===== config.mk =====
export PLATFORM = ihp-sg13g2
export DESIGN_NAME = seq_controller
export DESIGN_NICKNAME = d
export VERILOG_FILES = /design/src/rtl/seq_controller.sv
export SDC_FILE = /design/constraint.sdc
export NUM_CORES = 1
export LEC_CHECK = 0
export ABC_AREA = 1
export ABC_CLOCK_PERIOD_IN_PS = 2200
export BUFFER_PORTS_ARGS = -buffer_cell sg13g2_buf_2
export CORE_MARGIN = 20
export CORE_UTILIZATION = 58
export DETAILED_ROUTE_END_ITERATION = 8
export PLACE_DENSITY = 0.95
export SLEW_MARGIN = 20
export SYNTH_ARGS = -nofsm -noshare
export SYNTH_HDL_FRONTEND = slang
export SYNTH_SLANG_ARGS = --single-unit
export TNS_END_PERCENT = 50

===== constraint.sdc =====
create_clock -name clk -period 2.2 [get_ports clk]
set_input_delay 0.11 -clock clk [delete_from_list [all_inputs] [get_ports clk]]
set_output_delay 0.11 -clock clk [all_outputs]
set_load 0.01 [all_outputs]

===== src/rtl/seq_controller.sv =====
// rtl/seq_controller.sv - instruction decode and sequencing controller
//
// Purpose: decodes one instruction per cycle into a registered control bundle.
// Loads and stores hold the pipeline in MEM until the data memory acks or times out.
// WFI parks the core until an enabled interrupt line wakes it.
//
// Ports:
//   clk, rst                   clock, synchronous active-high reset
//   inst_valid                 opcode/funct3/funct7 carry an instruction this cycle
//   opcode, funct3, funct7     instruction fields
//   dmem_ack                   data memory completes the outstanding access
//   irq, irq_mask              wake requests and per-line enables
//   reg_w_en .. csr_w_en, ret  registered control bundle
//   ctrl_valid, stall,         registered status
//   dmem_req, illegal,
//   bus_err, wake, state       (state: 00 RUN, 01 MEM, 10 WFI)
module seq_controller #(
  parameter int unsigned NUM_IRQ    = 4,
  parameter int unsigned TIMEOUT_W  = 8,
  parameter int unsigned ENABLE_WFI = 1
) (
  input  logic               clk,
  input  logic               rst,
  input  logic               inst_valid,
  input  logic [6:0]         opcode,
  input  logic [2:0]         funct3,
  input  logic [6:0]         funct7,
  input  logic               dmem_ack,
  input  logic [NUM_IRQ-1:0] irq,
  input  logic [NUM_IRQ-1:0] irq_mask,
  output logic               reg_w_en,
  output logic               dmem_w_en,
  output logic               store_load_sel,
  output logic [1:0]         reg_w_sel,
  output logic               rs2_imm_sel,
  output logic [1:0]         imm_sel,
  output logic               rs1_pc_sel,
  output logic               jump_en,
  output logic               branch_en,
  output logic               csr_w_en,
  output logic               ret,
  output logic               ctrl_valid,
  output logic               stall,
  output logic               dmem_req,
  output logic               illegal,
  output logic               bus_err,
  output logic               wake,
  output logic [1:0]         state
);

  typedef enum logic [1:0] {
    S_RUN = 2'b00,
    S_MEM = 2'b01,
    S_WFI = 2'b10
  } state_t;

  localparam logic [6:0] OP_LOAD   = 7'b0000011;
  localparam logic [6:0] OP_STORE  = 7'b0100011;
  localparam logic [6:0] OP_OP     = 7'b0110011;
  localparam logic [6:0] OP_OPIMM  = 7'b0010011;
  localparam logic [6:0] OP_BRANCH = 7'b1100011;
  localparam logic [6:0] OP_LUI    = 7'b0110111;
  localparam logic [6:0] OP_AUIPC  = 7'b0010111;
  localparam logic [6:0] OP_JAL    = 7'b1101111;
  localparam logic [6:0] OP_JALR   = 7'b1100111;
  localparam logic [6:0] OP_SYSTEM = 7'b1110011;
  localparam logic [6:0] F7_MRET   = 7'b0011000;
  localparam logic [6:0] F7_WFI    = 7'b0001000;

  // Bundle bit order: reg_w_en, dmem_w_en, store_load_sel, reg_w_sel[1:0],
  // rs2_imm_sel, imm_sel[1:0], rs1_pc_sel, jump_en, branch_en, csr_w_en
  localparam logic [11:0] B_LOAD   = 12'b1_0_1_00_1_01_0_0_0_0;
  localparam logic [11:0] B_STORE  = 12'b0_1_0_00_1_01_0_0_0_0;
  localparam logic [11:0] B_OP     = 12'b1_0_0_01_0_01_0_0_0_0;
  localparam logic [11:0] B_OPIMM  = 12'b1_0_0_01_1_01_0_0_0_0;
  localparam logic [11:0] B_BRANCH = 12'b0_0_0_00_0_01_0_0_1_0;
  localparam logic [11:0] B_LUI    = 12'b1_0_0_01_1_00_0_0_0_0;
  localparam logic [11:0] B_AUIPC  = 12'b1_0_0_01_1_00_1_0_0_0;
  localparam logic [11:0] B_JAL    = 12'b1_0_0_10_1_10_1_1_0_0;
  localparam logic [11:0] B_JALR   = 12'b1_0_0_10_1_01_0_1_0_0;
  localparam logic [11:0] B_CSR    = 12'b1_0_0_11_0_11_0_0_0_1;
  localparam logic [11:0] B_JUMP   = 12'b0_0_0_00_0_00_0_1_0_0;
  localparam logic [11:0] B_REGW   = 12'b1_0_0_00_0_00_0_0_0_0;

  // The edge that sees this count with no ack is the (2^W-1)-th unanswered MEM cycle.
  localparam logic [TIMEOUT_W-1:0] CNT_TERM = {{(TIMEOUT_W-1){1'b1}}, 1'b0};
  localparam logic [TIMEOUT_W-1:0] CNT_ONE  = {{(TIMEOUT_W-1){1'b0}}, 1'b1};

  state_t               state_q, state_d;
  logic [TIMEOUT_W-1:0] cnt_q, cnt_d;
  logic [11:0]          bundle_q, bundle_d;
  logic                 ret_d, ctrl_valid_d, stall_d, dmem_req_d;
  logic                 illegal_d, bus_err_d, wake_d;

  always_ff @(posedge clk) begin
    if (rst) begin
      state_q    <= S_RUN;
      cnt_q      <= '0;
      bundle_q   <= '0;
      ret        <= 1'b0;
      ctrl_valid <= 1'b0;
      stall      <= 1'b0;
      dmem_req   <= 1'b0;
      illegal    <= 1'b0;
      bus_err    <= 1'b0;
      wake       <= 1'b0;
    end else begin
      state_q    <= state_d;
      cnt_q      <= cnt_d;
      bundle_q   <= bundle_d;
      ret        <= ret_d;
      ctrl_valid <= ctrl_valid_d;
      stall      <= stall_d;
      dmem_req   <= dmem_req_d;
      illegal    <= illegal_d;
      bus_err    <= bus_err_d;
      wake       <= wake_d;
    end
  end

  always_comb begin
    state_d      = state_q;
    cnt_d        = cnt_q;
    bundle_d     = '0;
    ret_d        = 1'b0;
    ctrl_valid_d = 1'b0;
    stall_d      = 1'b0;
    dmem_req_d   = 1'b0;
    illegal_d    = 1'b0;
    bus_err_d    = 1'b0;
    wake_d       = 1'b0;
    case (state_q)
      S_RUN: begin
        if (inst_valid) begin
          ctrl_valid_d = 1'b1;
          case (opcode)
            OP_LOAD, OP_STORE: begin
              // A load's register write waits for the data to return.
              bundle_d   = (opcode == OP_LOAD) ? (B_LOAD & ~B_REGW) : B_STORE;
              state_d    = S_MEM;
              cnt_d      = '0;
              stall_d    = 1'b1;
              dmem_req_d = 1'b1;
            end
            OP_OP:     bundle_d = B_OP;
            OP_OPIMM:  bundle_d = B_OPIMM;
            OP_BRANCH: bundle_d = B_BRANCH;
            OP_LUI:    bundle_d = B_LUI;
            OP_AUIPC:  bundle_d = B_AUIPC;
            OP_JAL:    bundle_d = B_JAL;
            OP_JALR:   bundle_d = B_JALR;
            OP_SYSTEM: begin
              if (funct3 != 3'b000) begin
                bundle_d = B_CSR;
              end else if (funct7 == F7_MRET) begin
                bundle_d = B_JUMP;
                ret_d    = 1'b1;
              end else if (funct7 == F7_WFI) begin
                // With WFI disabled it retires as a NOP.
                if (ENABLE_WFI != 0) begin
                  state_d      = S_WFI;
                  stall_d      = 1'b1;
                  ctrl_valid_d = 1'b0;
                end
              end else begin
                illegal_d = 1'b1;
              end
            end
            default: illegal_d = 1'b1;
          endcase
        end
      end
      S_MEM: begin
        if (dmem_ack) begin
          // Ack beats a coincident timeout; only a load produces a write-back cycle.
          state_d = S_RUN;
          if (bundle_q[9]) begin
            bundle_d     = bundle_q | B_REGW;
            ctrl_valid_d = 1'b1;
          end
        end else if (cnt_q == CNT_TERM) begin
          state_d   = S_RUN;
          bus_err_d = 1'b1;
        end else begin
          cnt_d        = cnt_q + CNT_ONE;
          bundle_d     = bundle_q;
          ctrl_valid_d = 1'b1;
          stall_d      = 1'b1;
          dmem_req_d   = 1'b1;
        end
      end
      S_WFI: begin
        // Entry is registered from RUN, so an irq already pending still costs one WFI cycle.
        if (|(irq & irq_mask)) begin
          state_d = S_RUN;
          wake_d  = 1'b1;
        end else begin
          stall_d = 1'b1;
        end
      end
      default: state_d = S_RUN;
    endcase
  end

  assign {reg_w_en, dmem_w_en, store_load_sel, reg_w_sel, rs2_imm_sel,
          imm_sel, rs1_pc_sel, jump_en, branch_en, csr_w_en} = bundle_q;
  assign state = state_q;

endmodule


==> results of run 1 <==
## critical path: stages (launching register included)
cell	delay (ns)
dfrbpq_1	0.22
nor2_2	0.12
inv_2	0.06
nor2b_2	0.07
buf_1	0.21
inv_8	0.06
nor2_2	0.11
nor2_2	0.11
nor3_2	0.11
nor2_1	0.05
nor2_1	0.05
## cells in the final DEF (no fill, tap or decap), drive strengths merged
cell type	synthesis	final
nand4	1	1
nand3	14	14
nor2b	4	4
nand2b	4	4
a21oi	20	20
o21ai	13	13
inv	22	25
dfrbpq	29	29
tiehi	1	29
a21o	1	1
nor2	45	45
buf	3	63
nand2	58	58
a22oi	1	1
nor3	15	15
## metrics by stage
step | setup slack, ns | total power, mW
after floorplan | 1.199 | 0.7667
after global placement | 1.008 | 0.7940
final | 0.9003 | 1.070
after detailed placement | 0.9434 | 0.7960
after CTS | 0.9250 | 1.076
after global routing | 0.8093 | 1.106
## cells by family after synthesis
family | Yosys count | synth area share, %
AND/OR/NAND/NOR | 141 | 37.63
AO/OA/AOI/OAI | 35 | 10.51
flip-flops | 29 | 45.47
buffers and inverters | 25 | 6.156
other | 1 | 0.2323
## metal layers
metal | GRT usage (%) | vias up | part of all wire [%] | routed length [um]
Metal1 | - | 921 | - | -
Metal2 | 19.31 | 709 | 55 | 3475
Metal3 | 10.70 | 45 | 42 | 2677
Metal4 | 0 | 0 | 2.5 | 155
Metal5 | 0 | - | 0 | 0
## flip-flops by register name, summed over array words and instances (netlist names)
signal / flops
illegal: 1
bus_err: 1
ret: 1
bundle_q: 12
cnt_q: 8
wake: 1
state: 2
dmem_req: 1
ctrl_valid: 1
stall: 1
## how the worst max path moves through the flow
stage | from | to | depth (start not counted)
final | state[1]$_SDFFE_PP0P_ | cnt_q[2]$_SDFFE_PP0P_ | 10
after global routing | state[1]$_SDFFE_PP0P_ | cnt_q[2]$_SDFFE_PP0P_ | 10
after floorplan | state[1]$_SDFFE_PP0P_ | cnt_q[2]$_SDFFE_PP0P_ | 10
after global placement | state[0]$_SDFFE_PP0P_ | bundle_q[2]$_SDFFE_PP0P_ | 9
after detailed placement | state[1]$_SDFFE_PP0P_ | cnt_q[2]$_SDFFE_PP0P_ | 10
after CTS | state[1]$_SDFFE_PP0P_ | cnt_q[2]$_SDFFE_PP0P_ | 10
## cell type report
type	count	area share (%)
sequential	29	36.27
multi-input combinational	176	38.40
clock buffer	9	3.335
inverter	22	3.937
clock inverter	3	0.4169
timing repair buffer	54	12.27
tie	29	5.373
## power groups by stage
| stage | clock network (mW) | logic, mW | registers, mW |
|---|---|---|---|
| floorplan | 0 | 0.0385 | 0.728 |
| global placement | 0 | 0.0668 | 0.727 |
| detailed placement | 0 | 0.0686 | 0.727 |
| CTS | 0.287 | 0.0690 | 0.720 |
| global route | 0.308 | 0.0788 | 0.719 |
| finish | 0.280 | 0.0701 | 0.720 |
==> flow_metrics.env, run 1 <==
export IMPL_wire_length_of_the_first_global_routing_pass_um=10000
export IMPL_dieHeight_um=113.4
export IMPL_finalHoldWorstSlack_ns=0.06140
export IMPL_design_die_area_mm2=0.01286
export IMPL_drive_gt1_share_pct=26.40
export IMPL_power_leakage_nw=87.10
export IMPL_clk_path_buf_depth=2
export IMPL_detailed_place_area_mm2=0.003770
export IMPL_gr_usage_all_layers_pct=7.230
export IMPL_start_util_pct=62.94
export IMPL_cts_sink_count=29
export IMPL_pins_over_slew_limit=0
export IMPL_drt_total_wl_um=6308
export IMPL_place_port_buffers=49
export IMPL_fill_cells=221
export IMPL_finish_utilization_pct=78.91
export IMPL_clock_tree_from_tritoncts="built"
export IMPL_setup_viol_count_final=0
export IMPL_place_detailed_instances=310
export IMPL_vias=1675
export IMPL_rr_startpoint="state[1]$_SDFFE_PP0P_"
export IMPL_synth_top_cell_by_area="dfrbpq_1"
export IMPL_clk_latency_ns=0.22
export IMPL_reg2regPathDepth=10
export IMPL_first_iteration_detailed_routing_drc_count=111
export IMPL_r2r_slack_ns=0.90
export IMPL_multi_input_area_mm2=0.001504
export IMPL_crit_path_end_kind="flip-flop"
export IMPL_totalNegativeSetupSlack_ns=0
export IMPL_core_region_area_mm2=0.004964
export IMPL_ioPinCount=50
export IMPL_synthFlopType="dfrbpq_1"
export IMPL_gp_routability_congestion=0.4867
export IMPL_powerDensity_mw_per_mm2=273.1
export IMPL_post_route_antenna_net_violation_count=0
export IMPL_critPathKind="flip-flop to flip-flop"
export IMPL_syn_area_mm2=0.003124
export IMPL_synth_top_cells_by_count="nand2_1, nor2_1, dfrbpq_1"
export IMPL_seq_power_share_pct=67.3
export IMPL_post_cts_setup_buffer_count=0
export IMPL_yosys_area_top_type_share_pct=45.47
export IMPL_worstPathRequired_ns=2.29
export IMPL_final_min_period_over_clock_period_pct=59.08
export IMPL_finalHoldViolations=0
export IMPL_design_area_mm2=0.003917
export IMPL_power_share_combinational_pct=6.6
export IMPL_die_w_um=113.4
export IMPL_synth_warning_count=1
export IMPL_achievable_frequency_ghz=0.7694
export IMPL_antenna_found_initial=0
export IMPL_layoutNonFillerInstCount=322
export IMPL_fanout_violations=0
export IMPL_whs_endpoint="ret$_SDFF_PP0_"
export IMPL_synthMostInstantiatedCell="nand2_1"
export IMPL_intPower_uw=899.6
export IMPL_holdPathStages=2
export IMPL_cts_root_buffer="buf_4"
export IMPL_hold_class="input pin to flip-flop"
export IMPL_clock_skew_ns=0.004786
export IMPL_number_of_buffers_added_by_the_clock_tree_synthesis_step=9
export IMPL_first_global_vias=1655
export IMPL_cts_hold_repair_buffers=0
export IMPL_first_pass_iters=4
export IMPL_finalWorstPathRequiredPeriod_ns=1.300
export IMPL_path_max_fanout=7
export IMPL_fraction_of_the_yosys_area_taken_by_sequential_cells_pct=45.47
export IMPL_sw_ratio_pct=15.92
export IMPL_wl_per_cell_um=19.59
export IMPL_grt_setup_unrepaired="no"
export IMPL_average_cell_area_after_synthesis_um2=13.53
export IMPL_max_slew_margin_pct=89.90
export IMPL_finalNetCount=350
export IMPL_power_clock_fraction_pct=26.2
export IMPL_drc_errors=0
export IMPL_htree_num_levels=3
export IMPL_taps=0
export IMPL_cts_repair_resize_count=0
export IMPL_drv_max_cap_violation_count=0
export IMPL_vdd_drop_max_v=0.003328
export IMPL_r2r_end="cnt_q[2]$_SDFFE_PP0P_"
export IMPL_worst_pin_slew_ns=0.2532
export IMPL_row_count=18
export IMPL_start_kind="flip-flop"
export IMPL_antenna_diode_count=0
export IMPL_grt_max_degree=9
export IMPL_dp_final_hpwl_um=5314
export IMPL_ys_seq_elements=29
export IMPL_cp_arrival_ns=1.39
export IMPL_synthDistinctLibCells=25
export IMPL_power_switching_uw=170.3
export IMPL_via_per_inst=5.202
export IMPL_cts_clk_slew_worst_paths_ns=0.03
export IMPL_sequential_area_mm2=0.001421
export IMPL_grt_overflow_total=0
export IMPL_syn_to_final_growth_pct=25.38
export IMPL_timing_hold_worst_start="rst"
export IMPL_synthTopCellsByArea="dfrbpq_1, nand2_1, nor2_1, a21oi_1, nand3_1"
export IMPL_synthesis_instances=231
export IMPL_outcome="completed"
(Power assumes the default switching activity.)
==> run 2: changes to the inputs <==
- ABC_AREA: 1 -> 0
- ABC_CLOCK_PERIOD_IN_PS: 2200 -> 1300
- CORE_UTILIZATION: 58 -> 53
- PLACE_DENSITY: 0.95 -> 0.93
- clock period: 2.2 -> 1.3 ns (I/O delays scaled with it)
==> flow_metrics.env, run 2 <==
export IMPL_clk_path_buf_depth=2
export IMPL_number_of_buffers_added_by_the_clock_tree_synthesis_step=9
export IMPL_powerDensity_mw_per_mm2=479.9
export IMPL_first_iteration_detailed_routing_drc_count=103
export IMPL_clock_tree_from_tritoncts="built"
export IMPL_critPathKind="flip-flop to flip-flop"
export IMPL_taps=0
export IMPL_mostFrequentLayoutCell="buf_2"
export IMPL_first_global_vias=1507
export IMPL_final_cell_mix="buf_2, dfrbpq_1, tiehi"
export IMPL_syn_area_mm2=0.002903
export IMPL_cts_clk_slew_worst_paths_ns=0.04
export IMPL_vias=1486
export IMPL_hold_class="input pin to flip-flop"
export IMPL_outcome="completed"
export IMPL_wire_length_of_the_first_global_routing_pass_um=9244
export IMPL_max_flop_register="bundle_q"
export IMPL_number_of_flip_flops_under_the_largest_register_name=12
export IMPL_htree_num_levels=3
export IMPL_totalNegativeSetupSlack_ns=0
export IMPL_drive_gt1_share_pct=24.72
export IMPL_design_die_area_mm2=0.01300
export IMPL_final_min_period_over_clock_period_pct=91.79
export IMPL_ys_seq_elements=29
export IMPL_detailed_place_area_mm2=0.003547
export IMPL_via_per_inst=5.483
export IMPL_path_delay_family="simple AND/OR/NAND/NOR gates"
export IMPL_first_pass_iters=4
export IMPL_wl_per_cell_um=21.87
export IMPL_post_route_antenna_net_violation_count=0
export IMPL_clk_latency_ns=0.21
export IMPL_dieHeight_um=114.0
export IMPL_gp_routability_congestion=0.5192
export IMPL_achievable_frequency_ghz=0.8381
export IMPL_finalWorstPathRequiredPeriod_ns=1.193
export IMPL_grt_setup_unrepaired="no"
export IMPL_drc_errors=0
export IMPL_worstPathRequired_ns=1.38
export IMPL_average_cell_area_after_synthesis_um2=16.59
export IMPL_layoutNonFillerInstCount=271
export IMPL_synth_top_cells_by_count="dfrbpq_1, nor2_1, nand2_1"
export IMPL_start_kind="flip-flop"
export IMPL_synthesis_instances=175
export IMPL_fraction_of_the_yosys_area_taken_by_sequential_cells_pct=48.94
export IMPL_cts_sink_count=29
export IMPL_syn_to_final_growth_pct=28.19
export IMPL_antenna_diode_count=0
export IMPL_post_cts_setup_buffer_count=0
export IMPL_row_count=18
export IMPL_finalNetCount=299
export IMPL_finalHoldWorstSlack_ns=0.02772
export IMPL_grt_overflow_total=0
export IMPL_path_max_fanout=5
export IMPL_cts_root_buffer="buf_4"
export IMPL_start_util_pct=58.10
export IMPL_power_leakage_nw=98.06
export IMPL_clock_skew_ns=0.003531
export IMPL_dp_final_hpwl_um=4938
export IMPL_max_slew_margin_pct=89.91
export IMPL_cell_by_cell_trace_of_the_critical_path="nand4_1 > or3_1 > a22oi_1 > nor2b_1 > a221oi_1"
export IMPL_drv_max_cap_violation_count=0
export IMPL_core_region_area_mm2=0.004997
export IMPL_fill_cells=236
export IMPL_vdd_drop_max_v=0.009037
export IMPL_fanout_violations=0
export IMPL_timing_critical_path_slowest_cell_delay_ns=0.22
export IMPL_ioPinCount=50
export IMPL_synthTopCellsByArea="dfrbpq_1, nor2_1, a22oi_1, and2_1, nor4_2"
export IMPL_grt_max_degree=9
export IMPL_cp_buffers_inverters=0
export IMPL_place_port_buffers=49
export IMPL_crit_slowest_cell="a22oi_1"
export IMPL_synthFlopType="dfrbpq_1"
export IMPL_yosys_area_top_type_share_pct=48.94
export IMPL_finalHoldViolations=0
export IMPL_die_w_um=114.0
export IMPL_antenna_found_initial=0
export IMPL_crit_path_end_kind="flip-flop"
export IMPL_pins_over_slew_limit=0
export IMPL_drt_total_wl_um=5926
export IMPL_synthDistinctLibCells=33
export IMPL_synthMostInstantiatedCell="dfrbpq_1"
export IMPL_synth_warning_count=1
export IMPL_synth_top_cell_by_area="dfrbpq_1"
export IMPL_worst_pin_slew_ns=0.2530
export IMPL_place_detailed_instances=258
export IMPL_cp_arrival_ns=1.27
export IMPL_setup_viol_count_final=0
export IMPL_power_mw=1.786
export IMPL_design_area_mm2=0.003721
export IMPL_gr_usage_all_layers_pct=6.804
run 2: cell type report:
class / count / area, um2 / share of cell area, %
Timing Repair Buffer: 63 / 555.2 / 14.92
Inverter: 9 / 48.99 / 1.316
Sequential cell: 29 / 1421 / 38.18
Clock inverter: 3 / 16.33 / 0.4388
Multi-Input combinational cell: 129 / 1339 / 35.98
Tie cell: 29 / 210.5 / 5.656
Clock buffer: 9 / 130.6 / 3.510
run 2: stage by stage:
step | util [%] | setup slack, ns
3_3_place_gp | 70.99 | 0.1903
2_1_floorplan | - | 0.3160
4_1_cts | 73.93 | 0.1095
3_5_place_dp | 70.99 | 0.1279
6_report | 74.47 | 0.1068
5_1_grt | 74.47 | 0.009432
run 2: what timing repair did:
item                                    in CTS  in global routing
hold endpoints to repair                     0                  1
hold buffers                                 0                  1
endpoints found under the setup margin       0                  5
resized for setup                            0                  1
run 2: worst register-to-register path: cells and delay by family, from the launching register on:
family | cells | stage delay, ns
flops | 1 | 0.21
compound gates | 2 | 0.29
simple gates | 3 | 0.55
run 2: cells by family after synthesis:
| group | Yosys count | share of synthesized area, % |
|---|---|---|
| and+or+nand+nor | 90 | 29.88 |
| DFF | 29 | 48.94 |
| other | 1 | 0.2500 |
| AOI/OAI and AO/OA | 31 | 11.61 |
| xor gates and xnor gates | 6 | 3.000 |
| buffers and inverters | 16 | 5.063 |
| muxes | 2 | 1.250 |
run 2: routing by layer:
layer | up-vias | track usage, % | wire, um
Metal5 | - | 0.2304 | 39
Metal4 | 4 | 0.07536 | 204
Metal3 | 44 | 10.16 | 2548
Metal2 | 633 | 17.67 | 3133
Metal1 | 805 | - | -
run 2: power by group:
group          internal (mW)  switching (mW)  total [mW]
clock                  0.259           0.202       0.461
combinational         0.0479          0.0633       0.111
sequential              1.21         0.00138        1.21
run 2: worst paths after layout:
path / startpoint / end / slack, ns / depth (start not counted)
worst min-delay path: funct7[4] / ret$_SDFF_PP0_ / 0.03 / 3
worst max-delay path: cnt_q[5]$_SDFFE_PP0P_ / stall$_SDFF_PP0_ / 0.11 / 5
worst min register to register: bundle_q[8]$_SDFFE_PP0P_ / bundle_q[8]$_SDFFE_PP0P_ / 0.29 / 2
worst max register to register: cnt_q[5]$_SDFFE_PP0P_ / stall$_SDFF_PP0_ / 0.11 / 5
==> run 3: changes to the inputs <==
- CORE_UTILIZATION: 53 -> 54
- CTS_BUF_LIST: not set -> sg13g2_buf_8
- PLACE_DENSITY: 0.93 -> 0.94
==> flow_metrics.env, run 3 (synthesized netlist as in run 2, its figures left out) <==
export IMPL_grt_max_degree=9
export IMPL_outcome="completed"
export IMPL_core_region_area_mm2=0.004964
export IMPL_max_flop_register="bundle_q"
export IMPL_grt_overflow_total=0
export IMPL_vias=1466
export IMPL_dp_final_hpwl_um=4763
export IMPL_crit_path_end_kind="flip-flop"
export IMPL_clock_skew_ns=0.002757
export IMPL_die_w_um=113.3
export IMPL_grt_setup_unrepaired="no"
export IMPL_number_of_buffers_added_by_the_clock_tree_synthesis_step=9
export IMPL_syn_to_final_growth_pct=29.63
export IMPL_cp_arrival_ns=1.18
export IMPL_max_slew_margin_pct=89.95
export IMPL_totalNegativeSetupSlack_ns=0
export IMPL_finalWorstPathRequiredPeriod_ns=1.168
export IMPL_fanout_violations=0
export IMPL_clk_latency_ns=0.17
export IMPL_rr_startpoint="state[1]$_SDFFE_PP0P_"
export IMPL_pins_over_slew_limit=0
export IMPL_power_clock_fraction_pct=36.6
export IMPL_antenna_found_initial=0
export IMPL_powerDensity_mw_per_mm2=555.5
export IMPL_finalNetCount=296
export IMPL_wl_per_cell_um=22.55
export IMPL_first_iteration_detailed_routing_drc_count=179
export IMPL_design_die_area_mm2=0.01284
export IMPL_cts_hold_repair_buffers=0
export IMPL_row_count=18
export IMPL_cts_repair_resize_count=0
export IMPL_first_global_vias=1529
export IMPL_clk_path_buf_depth=2
export IMPL_critPathKind="flip-flop to flip-flop"
export IMPL_r2r_end="stall$_SDFF_PP0_"
export IMPL_via_per_inst=5.470
export IMPL_endpoint_of_the_worst_setup_timing_path="stall$_SDFF_PP0_"
export IMPL_seq_power_share_pct=58.2
export IMPL_sequential_area_mm2=0.001421
export IMPL_reg2regPathDepth=6
export IMPL_drv_max_cap_violation_count=0
export IMPL_fill_cells=234
export IMPL_critPathLaunch="state[1]$_SDFFE_PP0P_"
export IMPL_finalHoldWorstSlack_ns=0.07302
export IMPL_hold_class="input pin to flip-flop"
export IMPL_cts_clk_slew_worst_paths_ns=0.02
export IMPL_setup_viol_count_final=0
export IMPL_power_switching_uw=316.3
export IMPL_drc_errors=0
export IMPL_post_cts_setup_buffer_count=0
export IMPL_gp_routability_congestion=0.4878
export IMPL_start_util_pct=58.48
export IMPL_power_share_combinational_pct=5.2
export IMPL_place_port_buffers=49
export IMPL_antenna_diode_count=0
export IMPL_taps=0
export IMPL_post_route_antenna_net_violation_count=0
export IMPL_worst_pin_slew_ns=0.2521
export IMPL_power_mw=2.090
export IMPL_sw_ratio_pct=15.13
export IMPL_number_of_flip_flops_under_the_largest_register_name=12
export IMPL_cts_sink_count=29
export IMPL_intPower_mw=1.774
export IMPL_clock_tree_from_tritoncts="built"
export IMPL_drive_gt1_share_pct=25.00
export IMPL_wire_length_of_the_first_global_routing_pass_um=9770
export IMPL_vdd_drop_max_v=0.006375
export IMPL_start_kind="flip-flop"
export IMPL_multi_input_area_mm2=0.001328
export IMPL_ioPinCount=50
export IMPL_mostFrequentLayoutCell="buf_2"
export IMPL_dieHeight_um=113.3
export IMPL_cts_root_buffer="buf_8"
export IMPL_final_min_period_over_clock_period_pct=89.86
export IMPL_worstPathRequired_ns=1.32
export IMPL_htree_num_levels=3
export IMPL_power_leakage_nw=95.08
export IMPL_path_max_fanout=7
export IMPL_finalHoldViolations=0
export IMPL_final_cell_mix="buf_2, dfrbpq_1, tiehi"
export IMPL_drt_total_wl_um=6043
export IMPL_first_pass_iters=4
export IMPL_gr_usage_all_layers_pct=7.189
export IMPL_r2r_slack_ns=0.13
export IMPL_achievable_frequency_ghz=0.8560
==> run 3: cell count changes in the layout (fill, tap and decap cells not counted), sizes merged <==
cell,change
dlygate4sd3,-1
buf,-2
==> run 3: final cells by class <==
class	count	share of cell area, %
inverters	9	1.302
multi-input cells	129	35.29
flip-flops and latches	29	37.75
clock inverters	3	0.4339
repair buffers	60	13.98
clock buffers	9	5.641
tie cells	29	5.593
==> run 3: how the worst min path moves through the flow <==
stage,startpoint,to,depth (start not counted)
4_1_cts,rst,cnt_q[5]$_SDFFE_PP0P_,2
2_1_floorplan,dmem_ack,bus_err$_SDFF_PP0_,1
3_5_place_dp,rst,cnt_q[5]$_SDFFE_PP0P_,2
6_report,rst,cnt_q[5]$_SDFFE_PP0P_,2
3_3_place_gp,rst,cnt_q[5]$_SDFFE_PP0P_,2
5_1_grt,rst,cnt_q[5]$_SDFFE_PP0P_,2
==> run 3: metal layers <==
layer | GRT usage (%) | wire length [um] | up-vias | part of all wire, %
Metal1 | - | - | 797 | -
Metal2 | 19.56 | 3456 | 646 | 57
Metal3 | 10.39 | 2478 | 23 | 41
Metal4 | 0 | 108 | 0 | 1.8
Metal5 | 0 | 0 | - | 0
==> run 3: stage by stage <==
step / utilization (%) / worst slack [ns] / instances / area [um2]
floorplan: - / 0.3160 / 203 / 3106
global placement: 71.20 / 0.1012 / 256 / 3534
detailed placement: 71.20 / 0.1011 / 256 / 3534
CTS: 75.80 / 0.1376 / 268 / 3763
global route: 75.80 / 0.01159 / 268 / 3763
finish: 75.80 / 0.1318 / 268 / 3763
==> run 3: worst max-delay path: stages, from the launching register on <==
cell      delay, ns
dfrbpq_1       0.22
nand2b_1       0.13
buf_1          0.12
nor2_2         0.11
a22oi_1        0.16
nor2b_1        0.12
a221oi_1       0.15
==> run 3: power by group through the flow <==
stage | Clock [mW] | Combinational (mW) | Sequential (mW)
2_1_floorplan | 0 | 0.0572 | 1.23
3_3_place_gp | 0 | 0.101 | 1.23
3_5_place_dp | 0 | 0.105 | 1.23
4_1_cts | 0.778 | 0.106 | 1.22
6_report | 0.765 | 0.108 | 1.22
5_1_grt | 0.824 | 0.121 | 1.22
